### config.mk
export PLATFORM = asap7
export DESIGN_NAME = fire_control_unit
export DESIGN_NICKNAME = d
export VERILOG_FILES = /design/src/rtl/fire_control_unit.sv
export SDC_FILE = /design/constraint.sdc
export NUM_CORES = 1
export LEC_CHECK = 0
export BUFFER_PORTS_ARGS = -buffer_cell BUFx2_ASAP7_75t_R
export CAP_MARGIN = 5
export CORE_MARGIN = 2
export CORE_UTILIZATION = 25
export CORNER = BC
export CTS_CLUSTER_DIAMETER = 20
export DETAILED_ROUTE_END_ITERATION = 6
export PLACE_DENSITY = 0.47
export SKIP_CTS_REPAIR_TIMING = 1
export SLEW_MARGIN = 20
export SYNTH_ARGS = -nofsm -noshare
export SYNTH_HDL_FRONTEND = slang
export SYNTH_SLANG_ARGS = --single-unit
### constraint.sdc
# times in ps, capacitances in fF
create_clock -name CLK -period 677 [get_ports CLK]
set_clock_uncertainty 5 [all_clocks]
set_input_delay 67.7 -clock CLK [delete_from_list [all_inputs] [get_ports CLK]]
set_output_delay 67.7 -clock CLK [all_outputs]
set_load 5 [all_outputs]
### src/rtl/fire_control_unit.sv
// Fire control sequencer: qualifies a radar track, locks, launches on pilot command,
// then cools down. The emergency alert forces ABORT from any state; RST overrides everything.
//
// state    | meaning
// ---------+--------------------------------------------------------------
// IDLE     | no threat; the only state where a magazine reload is accepted
// TRACK    | threat present, counting consecutive qualified cycles
// LOCKED   | target locked, waiting for the pilot trigger
// FIRE     | one-cycle launch strobe
// COOLDOWN | fixed post-launch hold-off
// ABORT    | emergency landing alert active
module fire_control_unit #(
    parameter int unsigned LOCK_CYCLES     = 4,
    parameter int unsigned COOLDOWN_CYCLES = 8,
    parameter int unsigned MAX_MISSILES    = 4,
    parameter logic [31:0] MIN_RANGE       = 32'd50,
    parameter logic [31:0] MAX_RANGE       = 32'd5000
) (
    input  logic        CLK,
    input  logic        RST,
    input  logic        threat_detected,
    input  logic        safe_to_engage,
    input  logic [31:0] distance_to_target,
    input  logic        emergency_landing_alert,
    input  logic        pilot_fire_cmd,
    input  logic        reload_cmd,
    output logic        fire_pulse,
    output logic        lock_acquired,
    output logic        abort_active,
    output logic        dry_fire,
    output logic [2:0]  missiles_remaining,
    output logic [31:0] engage_distance,
    output logic [2:0]  FCU_state
);

    typedef enum logic [2:0] {
        ST_IDLE     = 3'd0,
        ST_TRACK    = 3'd1,
        ST_LOCKED   = 3'd2,
        ST_FIRE     = 3'd3,
        ST_COOLDOWN = 3'd4,
        ST_ABORT    = 3'd5
    } fcu_state_t;

    localparam logic [15:0] LOCK_LAST = 16'(LOCK_CYCLES - 1);
    localparam logic [15:0] COOL_LAST = 16'(COOLDOWN_CYCLES - 1);
    localparam logic [2:0]  MAG_FULL  = 3'(MAX_MISSILES);

    fcu_state_t  state;
    fcu_state_t  state_nxt;
    logic [15:0] lock_cnt;
    logic [15:0] cool_cnt;
    logic [31:0] fire_dist;
    logic        in_range;
    logic        qualified;

    assign in_range  = (distance_to_target >= MIN_RANGE) && (distance_to_target <= MAX_RANGE);
    assign qualified = threat_detected && safe_to_engage && in_range;
    assign FCU_state = state;

    always_comb begin
        state_nxt = state;
        case (state)
            ST_IDLE: begin
                if (threat_detected)
                    state_nxt = ST_TRACK;
            end
            ST_TRACK: begin
                if (!threat_detected)
                    state_nxt = ST_IDLE;
                else if (qualified && lock_cnt == LOCK_LAST)
                    state_nxt = ST_LOCKED;
            end
            ST_LOCKED: begin
                if (!threat_detected)
                    state_nxt = ST_IDLE;
                else if (!qualified)
                    state_nxt = ST_TRACK;
                else if (pilot_fire_cmd && missiles_remaining != 3'd0)
                    state_nxt = ST_FIRE;
            end
            ST_FIRE: begin
                state_nxt = ST_COOLDOWN;
            end
            ST_COOLDOWN: begin
                if (cool_cnt == COOL_LAST)
                    state_nxt = threat_detected ? ST_TRACK : ST_IDLE;
            end
            ST_ABORT: begin
                state_nxt = ST_IDLE;
            end
            default: begin
                state_nxt = ST_IDLE;
            end
        endcase
        // The alert wins over every other transition, including holding in ABORT.
        if (emergency_landing_alert)
            state_nxt = ST_ABORT;
    end

    always_ff @(posedge CLK) begin
        if (RST) begin
            state              <= ST_IDLE;
            lock_cnt           <= '0;
            cool_cnt           <= '0;
            fire_dist          <= '0;
            missiles_remaining <= MAG_FULL;
            engage_distance    <= '0;
            fire_pulse         <= 1'b0;
            dry_fire           <= 1'b0;
            lock_acquired      <= 1'b0;
            abort_active       <= 1'b0;
        end else begin
            state         <= state_nxt;
            fire_pulse    <= (state_nxt == ST_FIRE);
            lock_acquired <= (state_nxt == ST_LOCKED);
            abort_active  <= (state_nxt == ST_ABORT);
            dry_fire      <= (state == ST_LOCKED) && (state_nxt == ST_LOCKED) &&
                             pilot_fire_cmd && (missiles_remaining == 3'd0);

            if (state == ST_TRACK && state_nxt == ST_TRACK && qualified)
                lock_cnt <= lock_cnt + 16'd1;
            else
                lock_cnt <= '0;

            if (state == ST_COOLDOWN && state_nxt == ST_COOLDOWN)
                cool_cnt <= cool_cnt + 16'd1;
            else
                cool_cnt <= '0;

            if (state != ST_FIRE && state_nxt == ST_FIRE)
                fire_dist <= distance_to_target;

            // Launch bookkeeping commits on leaving FIRE, whatever the next state is.
            if (state == ST_FIRE) begin
                engage_distance <= fire_dist;
                if (missiles_remaining != 3'd0)
                    missiles_remaining <= missiles_remaining - 3'd1;
            end else if (state == ST_IDLE && reload_cmd) begin
                missiles_remaining <= MAG_FULL;
            end
        end
    end

endmodule

==> results of run 1 <==
## registers in the layout (all words and copies together), names as in the netlist
name and flops:
dry_fire 1, lock_acquired 1, FCU_state 3, fire_pulse 1, missiles_remaining 3, lock_cnt 16, engage_distance 32, cool_cnt 16
fire_dist 32, abort_active 1
## stage by stage
step	hold slack (ps)	cell area, µm²	power [µW]
after floorplan	32.30	66.31	260.9
after global placement	33.71	72.97	266.2
after detailed placement	33.54	72.97	266.4
after CTS	26.77	74.94	398.4
after global routing	25.39	74.94	405.7
final	28.59	74.94	395.3
## how the worst max path moves through the flow
stage                                 endpoint  slack, ps
floorplan              lock_cnt[11]$_SDFF_PP0_        410
global placement        lock_cnt[6]$_SDFF_PP0_        357
detailed placement      lock_cnt[6]$_SDFF_PP0_        353
CTS                 fire_dist[14]$_SDFFE_PP0P_        388
global route        fire_dist[16]$_SDFFE_PP0P_        376
finish              fire_dist[14]$_SDFFE_PP0P_        387
## power groups by stage
stage               Sequential (µW)  Clock [µW]  Combinational, µW
floorplan                       245           0               16.2
global placement                245           0               20.9
detailed placement              245           0               21.1
CTS                             236         142               21.1
global route                    236         148               22.0
finish                          236         139               20.8
## layout make-up
cell class	count	area, µm²	area share
inverter	59	2.595	0.03463
timing repair buffer	80	5.832	0.07782
multi-input combinational	277	30.20	0.4029
sequential	106	30.91	0.4125
tap	118	3.441	0.04591
clock inverter	4	0.6124	0.008171
clock buffer	10	1.356	0.01809
## synthesized netlist by cell type (all sizes together)
master,n
NAND3,2
OR4,13
OA21,5
OR5,5
AO21,6
AND3,26
AOI211,14
NAND2,44
AO22,1
NOR3,3
AOI21,2
AND5,5
AND2,22
OR2,9
INV,59
OA211,33
OAI21,9
BUF,27
AO32,1
XNOR2,2
DFFHQN,106
OR3,17
AND4,22
AO31,1
XOR2,10
NOR2,24
AOI22,1
## cell families after synthesis
kind of cell,synth area share
simple gates,0.2865
buf+inv,0.07872
flops,0.4661
xor+xnor,0.02902
compound gates,0.1396
## per-layer routing
metal	vias to the layer above	track usage	wire length [µm]
M1	1723	-	-
M2	2129	0.07698	499
M3	147	0.07590	605
M4	69	0.01799	78
M5	0	0.01586	90
M6	0	0	0
M7	-	0	0
## worst max-delay path: cells and delay by family (launching register included)
kind | cells | cell delay [ps]
and+or+nand+nor | 4 | 123
DFF | 1 | 58
AOI/OAI and AO/OA | 2 | 88
==> flow_summary.ini, run 1 <==
[timing]
fmax_mhz = 3442
period_needed_ps = 290.5
finalCritPeriodShare = 0.4291
setup_slack_ps = 386.5
tightest_slew_ps = 231.4
rsz0062_at_grt = no
hold_viol = 0
slew_violations = 0
finalSetupTns_ps = 0
setup_viol = 0
maxSlewHeadroom = 0.2769

[cells_and_area]
nFillCells = 1165
n_antenna_cell = 0
final_common_cell = DFFHQNx1
finalNetCount = 572
area_growth_pct = 13.02
instances_no_fill = 654
drive_above_1_share = 0.3619
post-route-util = 0.2904
final_cell_mix = 106 x DFFHQNx1, 80 x BUFx2, 58 x INVx1

[hold_path]
hp-start = emergency_landing_alert
hold_class = primary input to flip-flop
min_to = abort_active$_SDFF_PP0_
hold_depth = 2

[setup_path]
rr_startpoint = lock_cnt[10]$_SDFF_PP0_
startpoint_type = flip-flop
reg2reg_setup_slack_ps = 387
rr_worst_depth = 6
cp_max_fo = 19
setup.worst_path.end_class = flip-flop
path_cells = AND4x1 -> AND5x2 -> AO32x2 -> AND5x2 -> AO31x2 -> NOR2x1
worstReg2RegEnd = fire_dist[14]$_SDFFE_PP0P_
critPathMaxStageDelay_ps = 61
critPathKind = flip-flop to flip-flop
crit_top_cell = AND5x2
critPathArrivalTime_ps = 333
critPathSlowestCell = AO31x2
crit_start = lock_cnt[10]$_SDFF_PP0_
required_ps = 719

[floorplanning]
io-pin-count = 81
die_w_um = 20.29
dieArea_um2 = 411.5
start_util = 0.2569
dieHeight_um = 20.29
core_area_um2 = 258.1
rows = 59

[routing]
wl_per_cell_um = 1.946
drt_iter0_markers = 80
vias = 4068
drtPass1Iterations = 2
antenna_left = 0
wirelength_mm = 1.273
vias_per_cell = 6.220
drc = 0

[synthesis]
synthTopCellsByArea = DFFHQNx1 47%, NAND2x1 5.8%, OA211x2 5.8%, INVx1 3.8%, AOI211x1 3.7%
synthCells = 469
ys_seq_area_frac = 0.4661
ys_ff_latch = 106
syn_nets = 508
yosys.area.top_type = DFFHQNx1
ys_warn_count = 1
synthesis.area_um2 = 66.31
yosysUniqueCellTypes = 35
synth_top_area_frac = 0.4661
synth.avg_cell_area_um2 = 0.1414

[power]
pwr-share-comb = 0.053
ir_worst_vdd_v = 0.001746
p_per_area_mw_per_mm2 = 5274
pwr-share-clk = 0.351
power.switching_uw = 95.81
switching_share = 0.2424
p_int_uw = 299.4
pwr-share-seq = 0.596
p_leak_uw = 0.04563

[global_routing]
grt-ovfl-total = 0
grt_pass1_wl_mm = 2.015
grt_max_degree = 67
grt_use_total = 0.03815
grt_pass1_vias = 3963

[clock_tree]
cts_tree = done
clk_latency_ps = 51
cts.sinks = 106
clk_pin_slew_ps = 22
h-tree-depth = 3
cts-root-buf = BUFx4
cts_made_buffers = 9
clockBufferDepth = 2

[flow_run]
cap_violations = 0

[placed_design]
place_ws_ps = 352.6
hpwlAfterDp_um = 988.2
place_inst = 640
routabilityCongestion = 0.5288
io_buffers = 80

[outcome]
status = complete, no violations
Note: power is estimated with default switching activity, not from simulation.
==> run 2: changes to the inputs <==
==> constraint.sdc (replaced) <==
# times in ps, capacitances in fF
create_clock -name CLK -period 270 [get_ports CLK]
set_clock_uncertainty 5 [all_clocks]
set_input_delay 27 -clock CLK [delete_from_list [all_inputs] [get_ports CLK]]
set_output_delay 27 -clock CLK [all_outputs]
set_load 5 [all_outputs]
==> run 2 against run 1 <==
  * Sequential cell count unchanged
  * Power rose to 2.6 times the previous value
  * Wire length is 0.24% lower
  * Clock power increased to 2.7 times the previous value
  * Core utilization up 0.99 points
  * Critical path depth is the same
  * First-iteration DRC count rose by 21%
  * Sequential power grew to 2.5 times the previous value
  * Register-to-register slack got worse by 360 ps
  * Cell count rose by 3.5%
  * Critical endpoint is now cool_cnt[15]$_SDFF_PP0_
  * Largest power group unchanged
==> flow_summary.ini, run 2 (synthesis results as in run 1) <==
[timing]
hold_viol = 0
finalCritPeriodShare = 0.9185
setup_viol = 0
slew_violations = 0
fmax_mhz = 4033
rsz0062_at_grt = no
maxSlewHeadroom = 0.6849
period_needed_ps = 248.0
finalSetupTns_ps = 0
tightest_slew_ps = 100.8

[routing]
antenna_left = 0
wirelength_mm = 1.270
vias = 4221
vias_per_cell = 6.235
wl_per_cell_um = 1.876
drt_iter0_markers = 97
drc = 0
drtPass1Iterations = 4

[clock_tree]
cts_tree = done
clockBufferDepth = 2
cts-root-buf = BUFx4
clk_latency_ps = 51
cts.sinks = 106
h-tree-depth = 3
cts_made_buffers = 9
clk_pin_slew_ps = 24

[floorplanning]
core_area_um2 = 258.1
dieHeight_um = 20.29
io-pin-count = 81
dieArea_um2 = 411.5
rows = 59
die_w_um = 20.29
start_util = 0.2569

[cells_and_area]
nFillCells = 1209
area_growth_pct = 16.89
final_cell_mix = 106 x DFFHQNx1, 83 x BUFx2, 58 x INVx1
regArea_um2 = 30.91
instances_no_fill = 677
drive_above_1_share = 0.3882
fin_area_um2 = 77.51
finalNetCount = 594
n_antenna_cell = 0
final_common_cell = DFFHQNx1
multiInputGateArea_um2 = 30.20
post-route-util = 0.3003
largestRegisters = engage_distance (32), fire_dist (32)

[global_routing]
grt_use_total = 0.03728
grt_max_degree = 34
grt_pass1_wl_mm = 2.000
grt_pass1_vias = 3940
grt-ovfl-total = 0

[setup_path]
cp_max_fo = 5
critPathKind = flip-flop to flip-flop
required_ps = 309
critPathArrivalTime_ps = 287
setup.worst_path.end_class = flip-flop
critPathMaxStageDelay_ps = 48
critPathBufInv = 0
path_cells = OR5x1 -> OR5x1 -> OR4x1 -> OR3x1 -> XOR2x2 -> AND2x4
critPathTopFamily = simple AND/OR/NAND/NOR gates
crit_top_cell = OR5x1
startpoint_type = flip-flop
critPathSlowestCell = DFFHQNx1

[placed_design]
place_inst = 659
routabilityCongestion = 0.5305
postPlaceCellArea_um2 = 74.87
io_buffers = 80
hpwlAfterDp_mm = 1.004

[power]
p_per_area_mw_per_mm2 = 13270
power.switching_uw = 243.0
ir_worst_vdd_v = 0.002811
pwr-share-clk = 0.370
pwr-share-comb = 0.057
pwr-share-seq = 0.573
p_leak_uw = 0.04851
switching_share = 0.2362
p_int_uw = 785.8

[flow_run]
cap_violations = 0

[hold_path]
hold_class = primary input to flip-flop

[outcome]
status = complete, no violations
-- run 2: cell types whose count changed in the layout (fill, tap and decap cells not counted), sizes merged --
| cell | delta |
|---|---|
| CKINVDC | +1 |
| INV | -2 |
| BUF | +24 |
-- run 2: metrics by stage --
stage | hold WS [ps] | power [µW] | setup WS (ps)
3_3_place_gp | 33.57 | 671.9 | 20.14
3_5_place_dp | 33.21 | 672.4 | 18.05
6_report | 2.263 | 1029 | 22.02
2_1_floorplan | 24.96 | 654.2 | 14.07
4_1_cts | -12.35 | 1037 | 21.94
5_1_grt | 1.436 | 1056 | 16.85
-- run 2: path summary, 6_finish.rpt --
kind / to / cells after the start / slack (ps) / from
worst max-delay path: cool_cnt[15]$_SDFF_PP0_ / 6 / 22 / cool_cnt[3]$_SDFF_PP0_
worst min-delay path: fire_dist[12]$_SDFFE_PP0P_ / 2 / 2 / RST
worst max register to register: cool_cnt[15]$_SDFF_PP0_ / 6 / 22 / cool_cnt[3]$_SDFF_PP0_
worst min register to register: fire_dist[13]$_SDFFE_PP0P_ / 1 / 34 / fire_dist[13]$_SDFFE_PP0P_
-- run 2: cell type report --
| type | count | area share |
|---|---|---|
| multi-input combinational | 277 | 0.3896 |
| clock inverter | 3 | 0.009217 |
| inverter | 59 | 0.03348 |
| timing repair buffer | 102 | 0.1025 |
| sequential | 106 | 0.3988 |
| clock buffer | 12 | 0.02201 |
| tap | 118 | 0.04439 |
-- run 2: power groups by stage --
stage | clock network [µW] | logic (µW) | registers (µW)
global route | 405 | 61.8 | 590
detailed placement | 0 | 58.3 | 614
floorplan | 0 | 40.5 | 614
finish | 380 | 58.8 | 590
CTS | 389 | 58.4 | 590
global placement | 0 | 57.8 | 614
-- run 2: per-layer routing --
metal  up-vias  share of wire  wire length [µm]  global-route usage
M7           -              0                 0                   0
M6           0              0                 0                   0
M5           0          0.079               100             0.02030
M4          77          0.052                66             0.01121
M3         125           0.45               566             0.06929
M2        2251           0.42               536             0.08256
M1        1768              -                 -                   -
==> run 3: changes to the inputs <==
--- a/config.mk
+++ b/config.mk
@@ -7,12 +7,13 @@
 export LEC_CHECK = 0
 export BUFFER_PORTS_ARGS = -buffer_cell BUFx2_ASAP7_75t_R
 export CAP_MARGIN = 5
-export CORE_MARGIN = 2
-export CORE_UTILIZATION = 25
+export CELL_PAD_IN_SITES_DETAIL_PLACEMENT = 0
+export CELL_PAD_IN_SITES_GLOBAL_PLACEMENT = 2
+export CORE_UTILIZATION = 38
 export CORNER = BC
 export CTS_CLUSTER_DIAMETER = 20
 export DETAILED_ROUTE_END_ITERATION = 6
-export PLACE_DENSITY = 0.47
+export PLACE_DENSITY = 0.84
 export SKIP_CTS_REPAIR_TIMING = 1
 export SLEW_MARGIN = 20
 export SYNTH_ARGS = -nofsm -noshare
==> run 3 against run 2 <==
  * Die area fell by 44%
  * Via count is 0.38% lower
  * First-iteration DRC count increased by 23%
  * Cell count shrank 3.5%
  * Sequential power about the same
  * Worst hold slack better by 1.2 ps
  * Power fell by 2.2%
==> flow_summary.ini, run 3 (synthesis results as in run 1) <==
[clock_tree]
cts.sinks = 106
cts_made_buffers = 9
cts_tree = done
h-tree-depth = 3
clk_latency_ps = 50
clk_pin_slew_ps = 22
clockBufferDepth = 2
cts-root-buf = BUFx4

[timing]
fmax_mhz = 4068
finalCritPeriodShare = 0.9105
period_needed_ps = 245.8
maxSlewHeadroom = 0.6987
slew_violations = 0
setup_viol = 0
tightest_slew_ps = 96.41
finalSetupTns_ps = 0
hold_viol = 0
rsz0062_at_grt = no

[cells_and_area]
largestRegisters = engage_distance (32), fire_dist (32)
post-route-util = 0.4454
finalNetCount = 591
drive_above_1_share = 0.3860
instances_no_fill = 653
n_antenna_cell = 0
area_growth_pct = 14.69
final_common_cell = DFFHQNx1
fin_area_um2 = 76.05
final_cell_mix = 106 x DFFHQNx1, 83 x BUFx2, 58 x INVx1

[floorplanning]
core_area_um2 = 170.8
dieArea_um2 = 231.3
die_w_um = 15.21
rows = 48
dieHeight_um = 15.21
start_util = 0.3883
io-pin-count = 81

[power]
ir_worst_vdd_v = 0.003702
p_per_area_mw_per_mm2 = 13230
p_int_uw = 777.5
p_leak_uw = 0.04808
power.switching_uw = 228.3
pwr-share-clk = 0.357
switching_share = 0.2270
pwr-share-seq = 0.587
pwr-share-comb = 0.056
power.total_uw = 1006

[routing]
antenna_left = 0
wl_per_cell_um = 1.711
vias = 4205
wirelength_mm = 1.117
drtPass1Iterations = 3
drc = 0
vias_per_cell = 6.440
drt_iter0_markers = 119

[placed_design]
postPlaceCellArea_um2 = 73.99
io_buffers = 80
routabilityCongestion = 0.5465
hpwlAfterDp_um = 862.9
place_inst = 635

[setup_path]
critPathKind = flip-flop to flip-flop
required_ps = 310
critPathArrivalTime_ps = 286
setup.worst_path.end_class = flip-flop
cp_max_fo = 17
startpoint_type = flip-flop

[hold_path]
hold_class = primary input to flip-flop

[global_routing]
busiest_layer = M2
globalRoutem2Util = 0.1268
m3_usage = 0.1144
grt_max_degree = 25
use_m4 = 0.02233
grt_use_total = 0.05945
grt-ovfl-total = 0
grt_pass1_wl_mm = 1.784
grt_pass1_vias = 3994

[flow_run]
cap_violations = 0

[outcome]
status = complete, no violations
-- run 3: path summary, 6_finish.rpt --
check | from | endpoint | slack (ps) | depth (start not counted)
worst min-delay path | emergency_landing_alert | abort_active$_SDFF_PP0_ | 3 | 3
worst max-delay path | lock_cnt[11]$_SDFF_PP0_ | fire_dist[10]$_SDFFE_PP0P_ | 24 | 6
worst max register to register | lock_cnt[11]$_SDFF_PP0_ | fire_dist[10]$_SDFFE_PP0P_ | 24 | 6
worst min register to register | fire_dist[20]$_SDFFE_PP0P_ | fire_dist[20]$_SDFFE_PP0P_ | 34 | 1
-- run 3: area by class of cell --
cell class,count,area [µm²]
flip-flops and latches,106,30.91
repair buffers,99,7.640
clock inverters,3,0.2187
clock buffers,13,1.691
fillers,840,94.71
inverters,59,2.595
multi-input cells,277,30.20
well taps,96,2.799
-- run 3: worst max-delay path: stages, from the launching register on --
cell and delay (ps):
DFFHQNx1 51, AND4x1 26, AND5x2 31, AOI21x1 8, OA21x2 33, NAND3x1 54
AOI211x1 29
-- run 3: stage by stage --
stage	hold slack (ps)	setup WS [ps]
final	3.442	24.16
after global routing	0.9108	14.32
after CTS	-10.30	23.52
after detailed placement	33.42	21.96
after global placement	33.45	23.85
after floorplan	24.96	14.07
-- run 3: per-layer routing --
metal / up-vias / wire, µm
M7: - / 0
M6: 0 / 0
M5: 0 / 70
M4: 68 / 77
M3: 159 / 528
M2: 2215 / 440
M1: 1763 / -
-- run 3: power by group through the flow --
stage	combinational [µW]	clock, µW	sequential [µW]
after floorplan	40.5	0	614
after global placement	55.4	0	615
after detailed placement	55.8	0	615
after CTS	55.9	366	590
after global routing	58.9	382	590
final	56.3	359	590
